==> src/rtl/bash_axil_bridge.sv <==
// rtl/bash_axil_bridge.sv - AXI4-Lite slave to bash-hash native strobe bus bridge.
// Optional BASH_AXIL_START_GUARD_EN: reject prep/start writes while the core is active.
module bash_axil_bridge #(
   parameter int XLEN    = 32,
   parameter int ADDRLEN = 10,
   parameter int AXI_AW  = 12
) (
   input  logic                clk_i,
   input  logic                rst_ni,
   input  logic [AXI_AW-1:0]   s_awaddr_i,
   input  logic                s_awvalid_i,
   output logic                s_awready_o,
   input  logic [XLEN-1:0]     s_wdata_i,
   input  logic [XLEN/8-1:0]   s_wstrb_i,
   input  logic                s_wvalid_i,
   output logic                s_wready_o,
   output logic [1:0]          s_bresp_o,
   output logic                s_bvalid_o,
   input  logic                s_bready_i,
   input  logic [AXI_AW-1:0]   s_araddr_i,
   input  logic                s_arvalid_i,
   output logic                s_arready_o,
   output logic [XLEN-1:0]     s_rdata_o,
   output logic [1:0]          s_rresp_o,
   output logic                s_rvalid_o,
   input  logic                s_rready_i,
   output logic                en_o,
   output logic [XLEN/8-1:0]   we_o,
   output logic [ADDRLEN-1:0]  addr_o,
   output logic [XLEN-1:0]     wrdata_o,
   input  logic [XLEN-1:0]     rddata_i,
   input  logic                active_i
);
   localparam int SW = XLEN / 8;
   localparam logic [1:0] RESP_OKAY   = 2'b00;
   localparam logic [1:0] RESP_SLVERR = 2'b10;
   localparam logic [1:0] RESP_DECERR = 2'b11;

   typedef enum logic [2:0] {S_IDLE, S_WACC, S_WRESP, S_RACC, S_RCAP, S_RRESP} state_t;

   state_t              state_q;
   logic                started_q;
   logic                wprio_q;
   logic                aw_full_q, w_full_q, ar_full_q;
   logic [AXI_AW-1:0]   awaddr_q, araddr_q;
   logic [XLEN-1:0]     wdata_q;
   logic [SW-1:0]       wstrb_q;
   logic                en_q;
   logic [SW-1:0]       we_q;
   logic [ADDRLEN-1:0]  addr_q;
   logic [XLEN-1:0]     wrdata_q;
   logic                bvalid_q, rvalid_q;
   logic [1:0]          bresp_q, rresp_q;
   logic [XLEN-1:0]     rdata_q;

   logic                aw_hs, w_hs, ar_hs;
   logic                aw_full_n, w_full_n, ar_full_n;
   logic [AXI_AW-1:0]   awaddr_n, araddr_n;
   logic [XLEN-1:0]     wdata_n;
   logic [SW-1:0]       wstrb_n;
   logic                wr_req, rd_req, wr_win, rd_win;
   logic                aw_oor, ar_oor, wr_guard;

   // Readies come only from registered state; started_q keeps them low through reset.
   assign s_awready_o = started_q & (state_q == S_IDLE) & ~aw_full_q;
   assign s_wready_o  = started_q & (state_q == S_IDLE) & ~w_full_q;
   assign s_arready_o = started_q & (state_q == S_IDLE) & ~ar_full_q
                        & ~(aw_full_q & w_full_q & wprio_q);

   assign aw_hs = s_awready_o & s_awvalid_i;
   assign w_hs  = s_wready_o  & s_wvalid_i;
   assign ar_hs = s_arready_o & s_arvalid_i;

   assign aw_full_n = aw_full_q | aw_hs;
   assign w_full_n  = w_full_q  | w_hs;
   assign ar_full_n = ar_full_q | ar_hs;
   assign awaddr_n  = aw_hs ? s_awaddr_i : awaddr_q;
   assign araddr_n  = ar_hs ? s_araddr_i : araddr_q;
   assign wdata_n   = w_hs  ? s_wdata_i  : wdata_q;
   assign wstrb_n   = w_hs  ? s_wstrb_i  : wstrb_q;

   // A read that loses a same-cycle contest waits in the AR slot behind the write.
   assign wr_req = aw_full_n & w_full_n;
   assign rd_req = ar_full_n;
   assign wr_win = wr_req & (~rd_req | wprio_q);
   assign rd_win = rd_req & ~wr_win;

   assign aw_oor = (awaddr_n >> ADDRLEN) != '0;
   assign ar_oor = (araddr_n >> ADDRLEN) != '0;

`ifdef BASH_AXIL_START_GUARD_EN
   assign wr_guard = active_i & ((awaddr_n[9:4] == 6'b110001) | (awaddr_n[9:4] == 6'b110010));
`else
   logic unused_active;
   assign unused_active = active_i;
   assign wr_guard = 1'b0;
`endif

   always_ff @(posedge clk_i or negedge rst_ni) begin
      if (!rst_ni) begin
         state_q   <= S_IDLE;
         started_q <= 1'b0;
         wprio_q   <= 1'b1;
         aw_full_q <= 1'b0;
         w_full_q  <= 1'b0;
         ar_full_q <= 1'b0;
         awaddr_q  <= '0;
         araddr_q  <= '0;
         wdata_q   <= '0;
         wstrb_q   <= '0;
         en_q      <= 1'b0;
         we_q      <= '0;
         addr_q    <= '0;
         wrdata_q  <= '0;
         bvalid_q  <= 1'b0;
         rvalid_q  <= 1'b0;
         bresp_q   <= RESP_OKAY;
         rresp_q   <= RESP_OKAY;
         rdata_q   <= '0;
      end else begin
         started_q <= 1'b1;
         if (aw_hs) begin
            aw_full_q <= 1'b1;
            awaddr_q  <= s_awaddr_i;
         end
         if (w_hs) begin
            w_full_q <= 1'b1;
            wdata_q  <= s_wdata_i;
            wstrb_q  <= s_wstrb_i;
         end
         if (ar_hs) begin
            ar_full_q <= 1'b1;
            araddr_q  <= s_araddr_i;
         end
         en_q     <= 1'b0;
         we_q     <= '0;
         addr_q   <= '0;
         wrdata_q <= '0;
         case (state_q)
            S_IDLE: begin
               if (wr_win) begin
                  if (rd_req) wprio_q <= 1'b0;
                  if (aw_oor) begin
                     state_q  <= S_WRESP;
                     bvalid_q <= 1'b1;
                     bresp_q  <= RESP_DECERR;
                  end else if (wr_guard) begin
                     state_q  <= S_WRESP;
                     bvalid_q <= 1'b1;
                     bresp_q  <= RESP_SLVERR;
                  end else begin
                     state_q  <= S_WACC;
                     en_q     <= 1'b1;
                     we_q     <= wstrb_n;
                     addr_q   <= awaddr_n[ADDRLEN-1:0];
                     wrdata_q <= wdata_n;
                  end
               end else if (rd_win) begin
                  if (wr_req) wprio_q <= 1'b1;
                  ar_full_q <= 1'b0;
                  if (ar_oor) begin
                     state_q  <= S_RRESP;
                     rvalid_q <= 1'b1;
                     rresp_q  <= RESP_DECERR;
                     rdata_q  <= '0;
                  end else begin
                     state_q <= S_RACC;
                     en_q    <= 1'b1;
                     addr_q  <= araddr_n[ADDRLEN-1:0];
                  end
               end
            end
            S_WACC: begin
               state_q  <= S_WRESP;
               bvalid_q <= 1'b1;
               bresp_q  <= RESP_OKAY;
            end
            S_WRESP: begin
               if (s_bready_i) begin
                  bvalid_q  <= 1'b0;
                  aw_full_q <= 1'b0;
                  w_full_q  <= 1'b0;
                  state_q   <= S_IDLE;
               end
            end
            S_RACC: state_q <= S_RCAP;
            S_RCAP: begin
               rdata_q  <= rddata_i;
               rresp_q  <= RESP_OKAY;
               rvalid_q <= 1'b1;
               state_q  <= S_RRESP;
            end
            S_RRESP: begin
               if (s_rready_i) begin
                  rvalid_q <= 1'b0;
                  state_q  <= S_IDLE;
               end
            end
            default: state_q <= S_IDLE;
         endcase
      end
   end

   assign en_o       = en_q;
   assign we_o       = we_q;
   assign addr_o     = addr_q;
   assign wrdata_o   = wrdata_q;
   assign s_bvalid_o = bvalid_q;
   assign s_bresp_o  = bresp_q;
   assign s_rvalid_o = rvalid_q;
   assign s_rresp_o  = rresp_q;
   assign s_rdata_o  = rdata_q;
endmodule

==> config.mk <==
export PLATFORM = asap7
export DESIGN_NAME = bash_axil_bridge
export DESIGN_NICKNAME = d
export VERILOG_FILES = /design/src/rtl/bash_axil_bridge.sv
export SDC_FILE = /design/constraint.sdc
export NUM_CORES = 1
export LEC_CHECK = 0
export BUFFER_PORTS_ARGS = -buffer_cell BUFx2_ASAP7_75t_R
export CAP_MARGIN = 20
export CORE_ASPECT_RATIO = 0.5
export CORE_MARGIN = 2.5
export CORE_UTILIZATION = 60
export CORNER = TC
export CTS_BUF_LIST = BUFx8_ASAP7_75t_R
export CTS_CLUSTER_DIAMETER = 20
export DETAILED_ROUTE_END_ITERATION = 16
export MAX_ROUTING_LAYER = M5
export PLACE_DENSITY = 0.88
export SETUP_SLACK_MARGIN = 40.0
export SLEW_MARGIN = 20
export SYNTH_ARGS = -nofsm -noshare
export SYNTH_HDL_FRONTEND = slang
export SYNTH_SLANG_ARGS = --single-unit
==> constraint.sdc <==
# times in ps, capacitances in fF
create_clock -name clk_i -period 500 [get_ports clk_i]
set_clock_uncertainty 15 [all_clocks]
set_input_delay 50 -clock clk_i [delete_from_list [all_inputs] [get_ports clk_i]]
set_output_delay 50 -clock clk_i [all_outputs]
set_load 1 [all_outputs]
==> results of run 1 <==
==> per-layer routing <==
layer | track usage | vias to the layer above | part of all wire
M1 | - | 2568 | -
M2 | 0.1629 | 3740 | 0.32
M3 | 0.1627 | 474 | 0.49
M4 | 0.02986 | 147 | 0.11
M5 | 0.03696 | 0 | 0.083
M6 | - | 0 | 0
M7 | - | - | 0
==> where the power goes <==
part | internal [mW] | total, mW | switching (mW)
clock network | 0.133 | 0.285 | 0.152
registers | 0.476 | 0.565 | 0.0890
logic | 0.283 | 0.574 | 0.290
total | 0.892 | 1.42 | 0.532
==> critical path, cell delays in order (launching register included) <==
cell and delay, ps:
DFFASRHQNx1_ASAP7_75t_R 100, NAND3x2_ASAP7_75t_R 38, OR3x1_ASAP7_75t_R 56, AO221x1_ASAP7_75t_R 63, AO31x2_ASAP7_75t_R 56, BUFx6f_ASAP7_75t_R 43, AO32x1_ASAP7_75t_R 29
==> per-stage QoR <==
step           setup WS [ps]  power (mW)  hold WS (ps)    util  instance area, um^2
5_1_grt                56.57       1.476         3.754  0.7978                130.1
3_3_place_gp           83.01       1.123         43.50  0.7380                120.4
2_1_floorplan          190.4       1.044         8.332       -                107.7
6_report               72.24       1.424         2.948  0.7978                130.1
3_5_place_dp           78.33       1.138         43.65  0.7380                120.4
4_1_cts                75.59       1.428         4.651  0.7978                130.1
==> final timing paths <==
kind,start,endpoint,slack [ps],cells after the start
worst min-delay path,rst_ni,s_rdata_o[20],3,2
max in group asynchronous,rst_ni,wdata_q[21],312,3
worst min register to register,s_rdata_o[31],s_rdata_o[31],44,1
worst max register to register,state_q[1],s_rvalid_o,72,6
min in group clk_i,rddata_i[24],s_rdata_o[24],6,4
worst max-delay path,state_q[1],s_rvalid_o,72,6
==> sequential cells by signal (all words and copies together), names as in the netlist, 3 cells and up <==
signal and count:
we_o 4, addr_o 10, araddr_q 12, wdata_q 32
wrdata_o 32, s_rdata_o 32, wstrb_q 4, state_q 3
awaddr_q 12
==> kinds of logic after synthesis <==
group	share of synthesized area
XOR/XNOR	0.001586
AND/OR/NAND/NOR	0.1706
buffers and inverters	0.08189
AO/OA/AOI/OAI	0.1795
other	0.0004325
flip-flops	0.5660
==> timing repair <==
item                                    4_1_cts  5_1_grt
endpoints found under the setup margin        0        0
hold buffers                                 61        0
hold endpoints to repair                     68        0
==> layout make-up <==
class | instances | area (um^2)
timing repair buffer | 259 | 19.38
tap | 66 | 1.925
inverter | 93 | 4.068
multi-input combinational | 329 | 35.56
fill | 708 | 32.98
clock buffer | 17 | 2.974
sequential | 151 | 57.24
tie | 152 | 6.648
clock inverter | 15 | 2.333
==> cells in the final DEF, fill, tap and decap left out, drive strengths merged <==
| cell type | Yosys | final |
|---|---|---|
| AO31 | 1 | 1 |
| AND5 | 2 | 2 |
| XNOR2 | 1 | 1 |
| AO22 | 12 | 12 |
| NAND2 | 99 | 99 |
| AO21 | 4 | 4 |
| INV | 93 | 104 |
| OR5 | 1 | 1 |
| AO211 | 2 | 2 |
| AND2 | 41 | 41 |
| CKINVDC | 0 | 4 |
| TIEHI | 1 | 152 |
| NAND3 | 1 | 1 |
| AO221 | 3 | 3 |
| AOI211 | 1 | 1 |
| OAI22 | 1 | 1 |
| AND4 | 4 | 4 |
| OR2 | 2 | 2 |
| OA21 | 94 | 94 |
| NOR3 | 1 | 1 |
| OA211 | 1 | 1 |
| AND3 | 7 | 7 |
| OR3 | 4 | 4 |
| AOI22 | 1 | 1 |
| OAI21 | 32 | 32 |
| AOI21 | 5 | 5 |
| NOR2 | 4 | 4 |
| DFFASRHQN | 151 | 151 |
| BUF | 38 | 276 |
| OR4 | 2 | 2 |
| OA31 | 1 | 1 |
| AO32 | 2 | 2 |
==> impl_summary.md, run 1 <==
Timing
The normalized max-slew margin is 0.3624. The part of the cycle the worst path needs is 0.8555. For the final routed database, the setup TNS stands at 0 ps. Setup repair after global routing left no endpoint under its margin.

Timing would allow up to around 2300 MHz. The slew at the pin with the worst max-slew slack is 204.0 ps. The count of final hold-check violations is 0.

The smallest clock period supported by the final layout is computed as around 430 ps. The count of final max-slew check failures was 0. Setup violations remaining at the end of the flow were counted as 0.

Detailed routing
The total via count after detailed routing is 6929. After detailed routing, the average wire length per cell comes to between 2 and 2.5 um. The detailed router finished its first iteration with roughly 190 violations. After detailed routing, the M4 layer carries 249 um of wire. The M2 wire length is about 700 um. Once detail routing completed, the nets flagged for antenna violations numbered 0.

For this run, the detailed router's first-pass iteration total came to 4. The detailed-routed wire length on M3 is between 1 and 1.5 mm. Dividing the detail-routed via count by the number of cells gives around 6.4. For this run, design rule violations remaining after detail routing come to 0. The sum of routed wire length over all layers is between 2 and 2.5 mm.

Cells and area
Relative to the synthesized area, the layout overhead comes to 28.68%. In the final layout, the share of cells above drive strength 1 is 0.4400. The non-filler instance count after layout is between 1000 and 1500. After the last flow step, the layout net total stands at between 1000 and 1500. The count of antenna diodes in the layout is 0.

Place
The congestion estimate from routability-driven global placement came to approximately 0.61. The number of placed cells counting well taps is 989. After legalization and detailed placement, the total HPWL measured ~1.6 mm.

Input and output buffers added on the ports amount to ~190.

Floorplanning
Pin placement for this block handled 188 I/O pins. The core region is approximately 160 um^2. The overall die width is approximately 23 um. The die extent in y is between 10 and 15 um. The area of the die is ~330 um^2. The site row count is 33. The initial utilization of the core area, before any placement, comes to 0.6200.

Clock network
After clock tree synthesis, the clock-pin slew on the worst setup and hold paths is ~20 ps. Buffers added to address setup during post-CTS repair amount to 0. CTS placed an instance of BUFx8_ASAP7_75t_R at the clock tree root. The deepest clock path buffer count is 2. The CTS tree is built. Once the clock tree was built, the resizer swapped 0 gates to a different size.

At the later pin of the worst-skew pair, clock insertion delay measures about 64 ps. The clock sink count is about 150. The H-tree was split into 4 levels. The CTS buffer count is 17.

Worst setup path
The largest fanout of any net on the critical path is 23. The critical path in this run is classified as register to register. The critical path startpoint category is a register. The data arrival at the endpoint of the critical path is around 460 ps.

STA puts the critical path data required time at between 500 and 600 ps. The critical path endpoint category is a register.

Synth
After synthesis, the cell types taking the most area are DFFASRHQNx1_ASAP7_75t_R, OA21x2_ASAP7_75t_R, NAND2x1_ASAP7_75t_R. After synthesis the netlist holds a flip-flop and latch count of 151. The synthesized design spends more area on one cell type than any other, namely DFFASRHQNx1_ASAP7_75t_R. The netlist uses 40 different library cells.

Of the post-synthesis cell area, the dominant cell type holds 0.5660. The most common flop cell mapped by yosys is DFFASRHQNx1_ASAP7_75t_R. Synthesis produced 612 cells. The sequential share of the synthesized area is 0.5660. The async set-or-reset flop fraction in the synthesized netlist is 1.000. The synthesized area per cell is 0.1652 um^2. The netlist area before placement is between 100 and 150 um^2. The leading cell type by number of instances after synthesis is DFFASRHQNx1_ASAP7_75t_R.

For this run, the number of Yosys warnings is 1. By count the netlist is led by DFFASRHQNx1_ASAP7_75t_R, NAND2x1_ASAP7_75t_R, OA21x2_ASAP7_75t_R, INVx1_ASAP7_75t_R, OAI21x1_ASAP7_75t_R.

Flow run
The count of max-cap constraint violations is 0.

Global routing
The via count of the first global-routing pass came to between 6000 and 7000. For this run the aggregate overflow at the end of global routing stands at 0. Entering global routing, the biggest net connects 76 pins. The total routing resource utilization after global routing is 0.1044.

The first global-routing pass estimated around 3.4 mm of wire.

Worst hold path
The type of the worst min-delay path is input port to async pin.

Pwr
The static leakage is roughly 94 nW. The worst-case IR drop observed on VDD is roughly 4200 uV. The power density over the cells is approximately 11000 nW/um^2.

Status
The run finished with clean final reports.
No activity file was read; power rests on OpenSTA's default activity.
==> run 2, diff against run 1 <==
MAX_ROUTING_LAYER = not set   (was M5)
==> impl_summary.md, run 2 (synthesis results as in run 1) <==
Worst setup path
The critical-path cell with the highest stage delay is DFFASRHQNx1_ASAP7_75t_R (unchanged). The critical path's top delay family is compound AO/OA/AOI/OAI gates (unchanged). The critical path startpoint category is a register (unchanged). The setup slack of the most critical reg-to-reg path is 67 ps (was 72 ps). The critical path endpoint category is a register (unchanged). The largest fanout of any net on the critical path is 23 (unchanged).

Worst path cell trace: NAND3x2 -> OR3x1 -> AO221x1 -> AO31x2 -> BUFx6f -> AO32x1 (unchanged). The count of buffer and inverter cells on the critical path is 1 (unchanged). The startpoint of the most critical register-to-register path is state_q[1] (unchanged). The type of the worst setup path is register to register (unchanged). The largest incremental delay on the critical path is 99 ps (was 100 ps). The data arrival at the endpoint of the critical path is 462 ps (was 457 ps). The data required time at the worst endpoint came to 529 ps (about the same). The number of cells on the worst reg-to-reg path came to 6 (unchanged). The worst flop-to-flop path endpoint is s_rvalid_o (unchanged).

Detailed routing
The remaining antenna violation count was 0 (unchanged). The detailed-route wire length per cell is 2.095 um (was 2.027 um). The initial detailed-routing violation count came to 233 (was 188). The total via count after detailed routing is 7031 (was 6929). The sum of routed wire length over all layers came to 2.267 mm (was 2.193 mm). The final routed DRC violation total is 0 (unchanged).

The M4 layer wire length in the routed design is 260 um (was 249 um). The detail-routed via count per cell is 6.498 (was 6.404). The detailed-routed wire length on M3 is 1.135 mm (was 1.065 mm). The number of iterations in the first detailed-routing pass is 4 (unchanged). The M2 wire length is 700 um (was 695 um).

Global routing
The wire length of the first global-routing pass is 3.507 mm (was 3.378 mm). The via count of the first global-routing pass was 6671 (was 6482). The total grt overflow is 0 (unchanged).

The total routing resource utilization after global routing was 0.08324 (was 0.1044). The largest net degree at the start of global routing was 76 (unchanged).

Clock network
The insertion delay of the later-clocked pin in the worst-skew pair was 66 ps (was 64 ps). The deepest clock path buffer count is 2 (unchanged). The clock tree root driver cell was BUFx8_ASAP7_75t_R (unchanged). The maximum level of the CTS H-tree came to 4 (unchanged). The clock edge transition at the registers on the reported setup and hold paths is 17 ps (was 20 ps). The post-cts sizing count is 0 (unchanged). The CTS tree was built (unchanged).

The clock sink count was 151 (unchanged). The CTS buffer count is 17 (unchanged).

Timing
The worst hold margin is -4.970 ps (was 2.948 ps). The count of final hold-check violations is 3 (was 0). The normalized max-slew margin is 0.1798 (was 0.3624).

Setup repair after global routing missed its margin: no (unchanged). The number of setup violations in the final report was 0 (unchanged). The part of the cycle the worst path needs is 0.8668 (was 0.8555). The sum of negative setup slack came to 0 ps (unchanged).

The count of final max-slew check failures is 0 (unchanged). The final critical-path setup slack is 66.62 ps (was 72.24 ps). The upper clock frequency limit came to 2307 MHz (was 2338 MHz). The final critical path time including I/O delays and setup came to 433.4 ps (was 427.8 ps). The slew at the pin with the worst max-slew slack is 262.4 ps (was 204.0 ps).

Place
The worst slack at placement is 77.04 ps (was 78.33 ps). The count of buffers inserted at the top-level ports came to 186 (unchanged). The placed wire-length estimate is 1.670 mm (was 1.643 mm). The final weighted congestion of routability-driven global placement is 0.5571 (was 0.6128).

Floorplanning
The core outline area was 163.1 um^2 (unchanged). The site row count is 33 (unchanged). The area of the die is 331.2 um^2 (unchanged). The count of pins on the block boundary is 188 (unchanged). The die extent in y is 14.18 um (unchanged). The overall die width was 23.36 um (unchanged). The initial core utilization was 0.6200 (unchanged).

Pwr
The power density over the cells is 10920 nW/um^2 (was 10940 nW/um^2). The overall power after layout came to 1.413 mW (was 1.424 mW). The worst voltage drop across the vdd grid is 4170 uV (was 4240 uV). The static leakage is 93.84 nW (was 94.27 nW).

Status
Status: finished, violations left (was finished clean). The checks that failed: negative hold slack.

Worst hold path
The type of the worst min-delay path is input port to async pin (unchanged).

Cells and area
The number of nets in the final layout is 1103 (unchanged). The count of antenna diodes in the layout came to 0 (unchanged). The area growth from synthesis to layout was 27.98% (was 28.68%). Commonest cells after routing, fill and taps aside: BUFx2_ASAP7_75t_R, TIEHIx1_ASAP7_75t_R, DFFASRHQNx1_ASAP7_75t_R (unchanged). The post-route core utilization was 0.7935 (was 0.7978). The fraction of final layout cells sized beyond drive strength 1 came to 0.4390 (was 0.4400). The most common library cell in the layout ignoring fill and taps was BUFx2_ASAP7_75t_R (unchanged).

Flow run
The count of max-cap constraint violations came to 0 (unchanged).
[run 2: per-layer routing]
| layer | vias to the layer above | track usage | share of wire |
|---|---|---|---|
| M6 | 0 | 0 | 0 |
| M5 | 0 | 0.03609 | 0.075 |
| M3 | 495 | 0.1762 | 0.50 |
| M4 | 153 | 0.03340 | 0.11 |
| M1 | 2568 | - | - |
| M7 | - | 0 | 0 |
| M2 | 3815 | 0.1611 | 0.31 |
[run 2: timing repair]
item / 4_1_cts / 5_1_grt
hold buffers: 60 / 1
endpoints found under the hold margin: 60 / 7
setup buffers: 0 / 0
[run 2: power by group]
group / total, mW / switching, mW / internal (mW)
registers: 0.566 / 0.0898 / 0.476
clock network: 0.274 / 0.145 / 0.129
logic: 0.573 / 0.290 / 0.283
total: 1.41 / 0.524 / 0.889
[run 2: worst max-delay path by stage]
| stage | startpoint | endpoint | slack [ps] | cells past startpoint |
|---|---|---|---|---|
| 3_5_place_dp | state_q[1] | s_rvalid_o | 77 | 6 |
| 5_1_grt | state_q[1] | s_rvalid_o | 57 | 6 |
| 6_report | state_q[1] | s_rvalid_o | 67 | 6 |
| 3_3_place_gp | state_q[1] | s_rvalid_o | 82 | 6 |
| 4_1_cts | state_q[1] | s_rvalid_o | 76 | 6 |
| 2_1_floorplan | state_q[0] | s_rdata_o[10] | 190 | 7 |
[run 2: cell type report]
class,instances,area (um^2)
Tap cell,66,1.925
Clock buffer,17,2.974
Clock inverter,15,1.691
Sequential cell,151,57.24
Multi-Input combinational cell,329,35.56
Fill cell,750,33.68
Tie cell,152,6.648
Inverter,93,4.068
Timing Repair Buffer,259,19.32
[run 2: stage by stage]
step	cell area, um^2	std cells	hold slack [ps]
global route	129.4	1082	3.112
finish	129.4	1082	-4.970
floorplan	107.7	763	8.332
CTS	129.4	1081	1.747
global placement	120.3	989	43.52
detailed placement	120.3	989	43.95
==> run 3, diff against run 2 <==
REMOVE_ABC_BUFFERS = 1   (was not set)
==> impl_summary.md, run 3 (synthesis results as in run 1) <==
Status
Status: finished clean (was finished, violations left).

Clock network
The post-cts sizing count came to 0 (unchanged). The clock edge transition at the registers on the reported setup and hold paths came to 18 ps (was 17 ps). The clock sink count is 151 (unchanged). The insertion delay of the later-clocked pin in the worst-skew pair is 62 ps (was 66 ps). The clock tree root driver cell is BUFx8_ASAP7_75t_R (unchanged). The deepest clock path buffer count is 2 (unchanged).

The CTS buffer count is 17 (unchanged). The count of hold buffers inserted by post-cts repair is 60 (unchanged). The number of buffers added for setup after CTS is 0 (unchanged). The maximum level of the CTS H-tree is 4 (unchanged). The CTS tree is built (unchanged).

Timing
The count of final hold-check violations was 0 (was 3). The count of final max-slew check failures is 0 (unchanged). The upper clock frequency limit is 2282 MHz (was 2307 MHz). The final critical path time including I/O delays and setup is 438.2 ps (was 433.4 ps). The number of setup violations in the final report is 0 (unchanged). The part of the cycle the worst path needs is 0.8765 (was 0.8668). The normalized max-slew margin is 0.3342 (was 0.1798). Setup repair after global routing missed its margin: no (unchanged). The slew at the pin with the worst max-slew slack came to 213.0 ps (was 262.4 ps).

Cells and area
The final standard cell area without fillers is 129.4 um^2 (about the same). The count of antenna diodes in the layout is 0 (unchanged). The area growth from synthesis to layout is 27.97% (was 27.98%).

The filler cell count was 712 (was 750). The fraction of final layout cells sized beyond drive strength 1 was 0.4377 (was 0.4390). The sequential cell area is 57.24 um^2 (unchanged). Commonest cells after routing, fill and taps aside: BUFx2_ASAP7_75t_R, TIEHIx1_ASAP7_75t_R, DFFASRHQNx1_ASAP7_75t_R (unchanged).

The most common library cell in the layout ignoring fill and taps is BUFx2_ASAP7_75t_R (unchanged). The number of nets in the final layout is 1099 (was 1103). The multi-input logic area is 35.56 um^2 (unchanged).

Worst setup path
The data arrival at the endpoint of the critical path is 468 ps (was 462 ps). The type of the worst setup path is register to register (unchanged). The data required time at the worst endpoint is 530 ps (was 529 ps). The number of cells on the worst reg-to-reg path was 7 (was 6). The largest fanout of any net on the critical path is 38 (was 23). The critical path startpoint category is a register (unchanged). The critical path endpoint category was a register (unchanged).

Place
The cell area after placement is 120.1 um^2 (was 120.3 um^2). The count of buffers inserted at the top-level ports is 186 (unchanged). The placed wire-length estimate is 1.676 mm (was 1.670 mm).

The final weighted congestion of routability-driven global placement is 0.5593 (was 0.5571).

Pwr
The overall power after layout is 1.428 mW (was 1.413 mW). The worst voltage drop across the vdd grid was 3818 uV (was 4170 uV). The power density over the cells is 11030 nW/um^2 (was 10920 nW/um^2).

The static leakage came to 94.03 nW (was 93.84 nW).

Detailed routing
The topmost layer with routed signal wires is M5 (unchanged). The number of iterations in the first detailed-routing pass was 4 (unchanged). The total via count after detailed routing is 6917 (was 7031). The initial detailed-routing violation count was 192 (was 233). The detailed-routed wire length on M3 is 1.156 mm (was 1.135 mm). The sum of routed wire length over all layers is 2.338 mm (was 2.267 mm). The remaining antenna violation count is 0 (unchanged).

The detail-routed via count per cell was 6.417 (was 6.498). The M2 wire length was 697 um (was 700 um). The detailed-route wire length per cell is 2.169 um (was 2.095 um). The final routed DRC violation total is 0 (unchanged). The M4 layer wire length in the routed design is 304 um (was 260 um).

Global routing
The total grt overflow is 0 (unchanged). The via count of the first global-routing pass is 6558 (was 6671). The total routing resource utilization after global routing is 0.08490 (was 0.08324). The wire length of the first global-routing pass is 3.550 mm (was 3.507 mm). The largest net degree at the start of global routing is 83 (was 76).

Flow run
The count of max-cap constraint violations is 0 (unchanged).

Floorplanning
The count of pins on the block boundary was 188 (unchanged). The initial core utilization is 0.6200 (unchanged). The area of the die is 331.2 um^2 (unchanged). The core outline area is 163.1 um^2 (unchanged).

The overall die width is 23.36 um (unchanged). The die extent in y is 14.18 um (unchanged). The site row count is 33 (unchanged).

Worst hold path
The type of the worst min-delay path is input port to async pin (unchanged).
-- run 3: cell count changes in the layout (fill, tap and decap cells not counted) --
cell / before / now
BUFx3_ASAP7_75t_R: 8 / 5
INVx1_ASAP7_75t_R: 95 / 94
BUFx8_ASAP7_75t_R: 17 / 18
BUFx2_ASAP7_75t_R: 246 / 245
INVx4_ASAP7_75t_R: 3 / 4
INVx8_ASAP7_75t_R: 0 / 2
INVx6_ASAP7_75t_R: 1 / 2
INVx3_ASAP7_75t_R: 3 / 1
INVx2_ASAP7_75t_R: 1 / 0
INVx5_ASAP7_75t_R: 3 / 2
-- run 3: final timing paths --
path | slack, ps | startpoint | end
max | 62 | state_q[0] | wrdata_o[2]
min | 0.8 | rst_ni | s_rdata_o[20]
max reg2reg | 62 | state_q[0] | wrdata_o[2]
min reg2reg | 44 | s_rdata_o[12] | s_rdata_o[12]
max in group asynchronous | 299 | rst_ni | addr_o[4]
min in group clk_i | 8 | rddata_i[16] | s_rdata_o[16]
-- run 3: power by group --
group	internal [mW]	total, mW	switching, mW
Combinational	0.279	0.567	0.288
Clock	0.139	0.292	0.153
Sequential	0.476	0.569	0.0930
Total	0.894	1.43	0.534
-- run 3: through the flow --
stage | utilization | std cells | setup slack, ps | TNS, ps | hold slack (ps)
3_5_place_dp | 0.7360 | 986 | 78.18 | 0 | 44.80
5_1_grt | 0.7934 | 1078 | 48.96 | 0 | 4.402
3_3_place_gp | 0.7360 | 986 | 81.42 | 0 | 43.97
2_1_floorplan | - | 725 | -208.5 | -14930 | 8.332
4_1_cts | 0.7934 | 1078 | 68.77 | 0 | 5.866
6_report | 0.7934 | 1078 | 61.77 | 0 | 0.8329
-- run 3: critical path: stages, from the launching register on --
cell                     delay (ps)
DFFASRHQNx1_ASAP7_75t_R         104
NAND3x2_ASAP7_75t_R              48
OR3x1_ASAP7_75t_R                27
BUFx3_ASAP7_75t_R                49
AO21x1_ASAP7_75t_R               34
AND4x1_ASAP7_75t_R               42
BUFx6f_ASAP7_75t_R               36
AND2x2_ASAP7_75t_R               37
-- run 3: cell type report --
class | count | share of cell area
inverters | 93 | 0.03143
well taps | 66 | 0.01487
clock buffers | 18 | 0.02434
flip-flops and latches | 151 | 0.4423
multi-input cells | 329 | 0.2748
tie cells | 152 | 0.05137
clock inverters | 14 | 0.01420
repair buffers | 255 | 0.1467
-- run 3: layer usage --
layer | vias up | GRT usage
M5 | 0 | 0.03981
M3 | 510 | 0.1746
M4 | 141 | 0.03859
M7 | - | 0
M2 | 3705 | 0.1635
M6 | 0 | 0
M1 | 2561 | -
